`src/rtl/prog_loader.sv`:
```
// Boot-time program loader: receives a framed byte stream (length, payload,
// checksum), writes the payload into memory and holds the CPU in reset until a frame loads cleanly.
module prog_loader #(
  parameter int AWIDTH     = 5,
  parameter int DWIDTH     = 8,
  parameter int START_ADDR = 0
) (
  input  logic              clk,
  input  logic              rst,
  input  logic              s_valid,
  input  logic [DWIDTH-1:0] s_data,
  output logic              s_ready,
  input  logic              reload,
  output logic              mem_wr,
  output logic [AWIDTH-1:0] mem_addr,
  output logic [DWIDTH-1:0] mem_data,
  output logic              cpu_rst,
  output logic              done,
  output logic [1:0]        err_code
);

  // Length/count width must hold both a full stream byte and the capacity value itself.
  localparam int CW = (DWIDTH > AWIDTH + 1) ? DWIDTH : AWIDTH + 1;
  localparam logic [CW-1:0]     CAPACITY = CW'(2 ** AWIDTH);
  localparam logic [AWIDTH-1:0] START    = AWIDTH'(START_ADDR);

  typedef enum logic [2:0] {
    S_IDLE,
    S_LOAD,
    S_CHECK,
    S_RUN,
    S_ERR
  } state_t;

  state_t              state_reg,    state_next;
  logic [CW-1:0]       len_reg,      len_next;
  logic [CW-1:0]       count_reg,    count_next;
  logic [DWIDTH-1:0]   sum_reg,      sum_next;
  logic [AWIDTH-1:0]   addr_reg,     addr_next;
  logic                mem_wr_reg,   mem_wr_next;
  logic [AWIDTH-1:0]   mem_addr_reg, mem_addr_next;
  logic [DWIDTH-1:0]   mem_data_reg, mem_data_next;
  logic                cpu_rst_reg,  cpu_rst_next;
  logic                done_reg,     done_next;
  logic [1:0]          err_code_reg, err_code_next;

  logic                ready_state;
  logic                accept;
  logic [CW-1:0]       data_ext;
  logic                bad_len;

  assign ready_state = (state_reg == S_IDLE) || (state_reg == S_LOAD) || (state_reg == S_CHECK);
  // Nothing is taken while reset or reload is asserted, so a restart never eats a byte.
  assign s_ready  = ready_state && !rst && !reload;
  assign accept   = s_valid && s_ready;
  assign data_ext = CW'(s_data);
  assign bad_len  = (data_ext == '0) || (data_ext > CAPACITY);

  always_ff @(posedge clk or posedge rst) begin
    if (rst) begin
      state_reg    <= S_IDLE;
      len_reg      <= '0;
      count_reg    <= '0;
      sum_reg      <= '0;
      addr_reg     <= START;
      mem_wr_reg   <= 1'b0;
      mem_addr_reg <= START;
      mem_data_reg <= '0;
      cpu_rst_reg  <= 1'b1;
      done_reg     <= 1'b0;
      err_code_reg <= 2'd0;
    end else begin
      state_reg    <= state_next;
      len_reg      <= len_next;
      count_reg    <= count_next;
      sum_reg      <= sum_next;
      addr_reg     <= addr_next;
      mem_wr_reg   <= mem_wr_next;
      mem_addr_reg <= mem_addr_next;
      mem_data_reg <= mem_data_next;
      cpu_rst_reg  <= cpu_rst_next;
      done_reg     <= done_next;
      err_code_reg <= err_code_next;
    end
  end

  always_comb begin
    state_next    = state_reg;
    len_next      = len_reg;
    count_next    = count_reg;
    sum_next      = sum_reg;
    addr_next     = addr_reg;
    mem_wr_next   = 1'b0;
    mem_addr_next = mem_addr_reg;
    mem_data_next = mem_data_reg;
    err_code_next = err_code_reg;

    unique case (state_reg)
      S_IDLE: begin
        if (accept) begin
          if (bad_len) begin
            state_next    = S_ERR;
            err_code_next = 2'd1;
          end else begin
            len_next   = data_ext;
            count_next = '0;
            sum_next   = '0;
            addr_next  = START;
            state_next = S_LOAD;
          end
        end
      end
      S_LOAD: begin
        if (accept) begin
          // Write goes out registered, one cycle after the byte is taken.
          mem_wr_next   = 1'b1;
          mem_addr_next = addr_reg;
          mem_data_next = s_data;
          sum_next      = sum_reg + s_data;
          count_next    = count_reg + CW'(1);
          addr_next     = addr_reg + AWIDTH'(1);
          if (count_reg + CW'(1) == len_reg) begin
            state_next = S_CHECK;
          end
        end
      end
      S_CHECK: begin
        if (accept) begin
          if (s_data == sum_reg) begin
            state_next = S_RUN;
          end else begin
            state_next    = S_ERR;
            err_code_next = 2'd2;
          end
        end
      end
      S_RUN, S_ERR: begin
      end
      default: begin
        state_next = S_IDLE;
      end
    endcase

    if (reload) begin
      state_next    = S_IDLE;
      count_next    = '0;
      sum_next      = '0;
      err_code_next = 2'd0;
    end

    // Registered from the next state so they track RUN exactly, with no stale cycle after leaving it.
    cpu_rst_next = (state_next != S_RUN);
    done_next    = (state_next == S_RUN);
  end

  assign mem_wr   = mem_wr_reg;
  assign mem_addr = mem_addr_reg;
  assign mem_data = mem_data_reg;
  assign cpu_rst  = cpu_rst_reg;
  assign done     = done_reg;
  assign err_code = err_code_reg;

endmodule

```
`config.mk`:
```
export PLATFORM = ihp-sg13g2
export DESIGN_NAME = prog_loader
export DESIGN_NICKNAME = d
export VERILOG_FILES = /design/src/rtl/prog_loader.sv
export SDC_FILE = /design/constraint.sdc
export NUM_CORES = 1
export LEC_CHECK = 0
export BUFFER_PORTS_ARGS = -buffer_cell sg13g2_buf_2
export CAP_MARGIN = 5
export CORE_MARGIN = 20
export CORE_UTILIZATION = 35
export DETAILED_ROUTE_END_ITERATION = 16
export GPL_TIMING_DRIVEN = 0
export SLEW_MARGIN = 20
export SYNTH_ARGS = -nofsm -noshare
export SYNTH_HDL_FRONTEND = slang
export SYNTH_SLANG_ARGS = --single-unit
```
`constraint.sdc`:
```
create_clock -name clk -period 1.9 [get_ports clk]
set_clock_uncertainty 0.05 [all_clocks]
set_input_delay 0.095 -clock clk [delete_from_list [all_inputs] [get_ports clk]]
set_output_delay 0.095 -clock clk [all_outputs]
set_load 0.01 [all_outputs]
```
==> results of run 1 <==
-- worst register-to-register path: stages (launching register included) --
cell      delay, ps
dfrbpq_1        220
nor2_1          100
nand2_1          80
or2_1           150
or2_2           200
inv_1            80
buf_2           120
buf_2           150
buf_2           130
buf_4           150
nand2_1          60
o21ai_1         100
-- final timing paths --
path | startpoint | end | depth (start not counted)
min in group asynchronous | rst | count_reg[3] | 3
min | s_data[0] | mem_data[0] | 3
max in group asynchronous | rst | addr_reg[1] | 5
max reg2reg | state_reg[2] | sum_reg[2] | 11
max | state_reg[2] | sum_reg[2] | 11
min reg2reg | err_code[0] | err_code[0] | 2
-- power breakdown --
part / internal (mW) / switching [mW] / total [mW]
logic: 0.0744 / 0.0808 / 0.155
clock network: 0.184 / 0.243 / 0.428
registers: 1.49 / 0.0279 / 1.52
total: 1.75 / 0.352 / 2.10
-- per-layer routing --
layer | vias up | global-route usage (%) | wire length [µm]
Metal5 | - | 0 | 27
Metal4 | 2 | 0 | 286
Metal3 | 44 | 8.30 | 4280
Metal2 | 1050 | 12.6 | 4880
Metal1 | 1180 | - | -
-- cell families after synthesis --
kind of cell	count (synthesis)	synth area share (%)
DFF	50	49.0
AOI/OAI and AO/OA	58	11.5
muxes	18	6.53
buffers and inverters	26	4.76
xor gates and xnor gates	21	6.10
and+or+nand+nor	125	22.1
-- placed cells by master (no fill, tap or decap), types with 3 or more instances in the layout --
cell / Yosys / final
nand2b_1: 7 / 7
nor2b_1: 4 / 4
or3_1: 3 / 3
and2_1: 6 / 6
nand3_1: 14 / 14
inv_1: 12 / 18
or2_1: 7 / 6
buf_2: 4 / 31
mux2_1: 18 / 18
nand2_1: 26 / 26
xnor2_1: 8 / 8
dfrbpq_1: 50 / 50
xor2_1: 13 / 13
a21oi_1: 12 / 12
buf_8: 3 / 3
o21ai_1: 32 / 32
buf_4: 2 / 12
or4_1: 4 / 4
buf_1: 5 / 20
nor3_1: 5 / 5
nor2_1: 33 / 33
a21o_1: 7 / 7
a22oi_1: 4 / 4
nand4_1: 6 / 6
-- layout make-up --
class,instances,area (µm²)
clock buffer,9,131
multi-input combinational,222,2310
fill,837,7950
sequential,50,2450
inverter,12,65.3
timing repair buffer,45,392
clock inverter,6,32.7
buffer,13,165
-- repair_timing --
action,in CTS,in global routing
cloned,0,0
hold endpoints to repair,1,0
hold buffers,1,0
setup endpoints to repair,8,7
gates resized for setup,2,2
pin swaps,0,0
==> impl_metrics.toml, run 1 <==
[logic_synthesis]
synth_top_area_cell = "dfrbpq_1"
synthFlopType = "dfrbpq_1"
synth_cell_types = 33
synth_seq_area_share_pct = 49.0
synth_cells = 298
synth_top_area_share_pct = 49.0
yosysMostFrequentCell = "dfrbpq_1"
ys_top_cells_by_count = "dfrbpq_1, nor2_1, o21ai_1"
synthTopCellsByArea = "dfrbpq_1, mux2_1, o21ai_1"
yosysWarnings = 1
syn_nets = 310
syn-cell-area_um2 = 5000
ys_ff_latch = 50
syn_area_per_cell_um2 = 16.8

[cells_and_area]
area_growth_pct = 11.0
drive_above_1_share_pct = 14.3
fin_cells = 357
finalNetCount = 365
n_antenna_cell = 0
post-route-util_pct = 41.1
final_area_um2 = 5550

[clock_network]
postCtsSetupRepairBufs = 0
clockBufferDepth = 2
clk_latency_ps = 240
path_clk_slew_ps = 50
clockRootBuffer = "buf_4"
cts_tree = "done"
cts_buffers = 9
cts_sinks = 50
htree_levels = 3

[critical_path]
critical-path-max-stage-delay_ps = 220
path_buf_inv = 5
cp_top_family = "buffers and inverters"
critPathRequiredTime_ps = 1950
start_kind = "flop"
arrival_ps = 1760
path_class = "flop to flop"
path_common_cell = "buf_2"
endpoint_kind = "flop"
crit_fanout = 8
regToRegSetupSlack_ps = 190
critPathSlowestCell = "dfrbpq_1"
path_cells = "nor2_1, nand2_1, or2_1, or2_2, inv_1, buf_2, buf_2, buf_2, buf_4, nand2_1, o21ai_1"

[timing]
finalSetupViolCount = 0
setup_tns_ps = 0
finalMaxSlewViolations = 0
slew_headroom_pct = 87.0
fin_crit_sh_pct = 90.1
fin_ws_ps = 188
fmax_mhz = 584
drv_fanout = 0
period_needed_ps = 1710
finalHoldViolCount = 0
holdWs_ps = 36.3
rsz0062_at_grt = "no"
worst_pin_slew_ps = 326

[pwr]
p_leak_nw = 524
ir_worst_vdd_uv = 2480
cellPowerDensity_nw_per_um2 = 378
power_mw = 2.10

[global_route]
grt_overflow = 0
grt_util_all_layers_pct = 5.10
grt_max_degree = 9
grt_pass1_vias = 2250
grt_pass1_wl_um = 14700
antenna_found_initial = 0

[hold_path]
min_path_type = "primary input to flop"

[drt]
drc = 0
vias_per_cell = 6.38
ant_nets = 0
drt_wl_total_um = 9470
post_drt_wl_per_cell_um = 26.5
drt-pass1-iter-count = 4
drt_iter0_drc = 122
via_count = 2276

[place]
pre_cts_ws_ps = -116
io_buffers = 26
hpwl_um = 7130
post-place-cells = 342
place_area_um2 = 5370
routabilityCongestion = 0.507

[floorplanning]
die-height_um = 160
core-area_um2 = 13500
std_cell_rows = 30
ioPinCount = 31
num_tap_cells = 0
dieArea_um2 = 25400
die_width_um = 160
start_util_pct = 37.0

[run]
maxCapViolations = 0

[status]
outcome = "finished clean"
Note: power is estimated with default switching activity, not from simulation.
==> run 2: changes to the inputs <==
- ABC_AREA: unset -> 1
- clock period: 1.9 -> 1.8 ns (I/O delays scaled with it)
==> run 2 against run 1 <==
Effect of this change:
- sequential power grew 7%
- highest routed layer is now Metal4
- register-to-register slack is essentially flat
- wire length shrank 12%
- worst hold slack lost 19 ps
- synthesized cell count shrank 0.34%
- critical path depth grew 3
- setup slack lost 23 ps
- global-route usage shrank 0.18 points
- clock power grew 5.1%
- count of clock-buffer cells in the layout is the same
- cell count grew 0.56%
- flip-flop and latch count is the same
- critical endpoint is now sum_reg[5]
==> impl_metrics.toml, run 2 <==
[global_route]
grt_pass1_vias = 2127
antenna_found_initial = 0
grt_util_all_layers_pct = 4.91
grt_max_degree = 9
grt_overflow = 0
grt_pass1_wl_um = 12900

[critical_path]
endpoint_kind = "flop"
path_class = "primary input to flop"
critPathRequiredTime_ps = 1870
start_kind = "primary input"
crit_fanout = 8
arrival_ps = 1700

[pwr]
seq_power_share_pct = 72.1
power.switching_mw = 0.390
switching_share_pct = 17.2
p_leak_nw = 476
p_comb_share_pct = 8.1
p_int_mw = 1.88
cellPowerDensity_nw_per_um2 = 443
clkPwrFrac_pct = 19.8
power_mw = 2.27
ir_worst_vdd_uv = 5350

[status]
outcome = "finished clean"

[drt]
ant_nets = 0
vias_per_cell = 5.93
drt_wl_total_um = 8310
post_drt_wl_per_cell_um = 23.1
via_count = 2130
drt_iter0_drc = 100
drt-pass1-iter-count = 4
drc = 0

[logic_synthesis]
syn_area_per_cell_um2 = 15.2
syn-cell-area_um2 = 4520
yosysMostFrequentCell = "nand2_1"
synth_cell_types = 24
syn_nets = 309
synth_seq_area_share_pct = 54.2
synth_top_area_share_pct = 54.2
synth_cells = 297
ys_ff_latch = 50
synth_top_area_cell = "dfrbpq_1"
synthTopCellsByArea = "dfrbpq_1, nand2_1, nor2_1"
yosysWarnings = 1
synthFlopType = "dfrbpq_1"
ys_top_cells_by_count = "nand2_1, dfrbpq_1, nor2_1"

[timing]
setup_tns_ps = 0
finalSetupViolCount = 0
fin_crit_sh_pct = 90.8
worst_pin_slew_ps = 244
period_needed_ps = 1630
slew_headroom_pct = 90.3
drv_fanout = 0
fin_ws_ps = 166
holdWs_ps = 17.5
fmax_mhz = 612
finalHoldViolCount = 0
rsz0062_at_grt = "no"
finalMaxSlewViolations = 0

[place]
routabilityCongestion = 0.492
hpwl_um = 6450
post-place-cells = 341
place_area_um2 = 4890
io_buffers = 30
pre_cts_ws_ps = -368

[cells_and_area]
n_antenna_cell = 0
fin_cells = 359
final_common_cell = "nand2_1"
drive_above_1_share_pct = 14.8
regArea_um2 = 2450
final_area_um2 = 5120
multiInputGateArea_um2 = 1840
post-route-util_pct = 41.2
layout_common_cells = "nand2_1, dfrbpq_1, inv_1"
area_growth_pct = 13.4
finalNetCount = 367
fill_cells = 774

[floorplanning]
die_width_um = 154
core-area_um2 = 12400
die-height_um = 154
ioPinCount = 31
dieArea_um2 = 23600
std_cell_rows = 29
start_util_pct = 36.4
num_tap_cells = 0

[clock_network]
cts_buffers = 9
htree_levels = 3
cts_tree = "done"
path_clk_slew_ps = 50
clockBufferDepth = 2
clockRootBuffer = "buf_4"
clk_latency_ps = 240
cts_sinks = 50

[run]
maxCapViolations = 0

[hold_path]
min_path_type = "primary input to flop"
-- run 2: power groups by stage --
| stage | clock [mW] | combinational [mW] | sequential, mW |
|---|---|---|---|
| after global placement | 0 | 0.170 | 1.66 |
| after detailed placement | 0 | 0.181 | 1.66 |
| final | 0.450 | 0.184 | 1.63 |
| after global routing | 0.506 | 0.208 | 1.64 |
| after floorplan | 0 | 0.104 | 1.66 |
| after CTS | 0.462 | 0.186 | 1.63 |
-- run 2: layout make-up --
class | instances | area share [%]
buffer | 5 | 0.709
clock buffer | 9 | 2.55
clock inverter | 6 | 0.638
inverter | 36 | 3.86
multi-input combinational | 206 | 36.0
sequential | 50 | 47.8
timing repair buffer | 47 | 8.43
-- run 2: repair_timing --
action	4_1_cts	5_1_grt
hold buffers	2	0
setup endpoints to repair	23	23
setup buffers	0	1
pin swaps	0	1
endpoints found under the hold margin	5	0
gates cloned	0	0
gates resized for setup	2	4
-- run 2: worst max-delay path, stage by stage --
cell,delay [ps]
dlygate4sd3_1,360
buf_2,110
inv_1,60
nand3_1,80
inv_1,60
nand2_2,90
inv_1,90
nand2_1,90
a21oi_2,140
nor2_1,120
buf_1,140
buf_2,150
nand2_1,50
o21ai_1,60
-- run 2: logic make-up after synthesis --
kind of cell | share of synthesized area [%]
flip-flops | 54.2
XOR/XNOR | 5.79
AND/OR/NAND/NOR | 25.5
buffers and inverters | 5.14
AO/OA/AOI/OAI | 9.32
-- run 2: final timing paths --
| check | startpoint | slack [ps] | cells past startpoint | end |
|---|---|---|---|---|
| worst max-delay path | reload | 170 | 14 | sum_reg[5] |
| max in group asynchronous | rst | 1060 | 5 | len_reg[2] |
| worst min register to register | len_reg[7] | 250 | 2 | len_reg[7] |
| worst max register to register | count_reg[0] | 200 | 12 | done |
| worst min-delay path | s_data[5] | 20 | 3 | mem_data[5] |
| min in group asynchronous | rst | 280 | 4 | state_reg[2] |
-- run 2: layer usage --
layer	vias up	track usage [%]	wire length (µm)
Metal1	1109	-	-
Metal2	972	12.1	4140
Metal3	49	8.06	3800
Metal4	0	0	370
Metal5	-	0	0
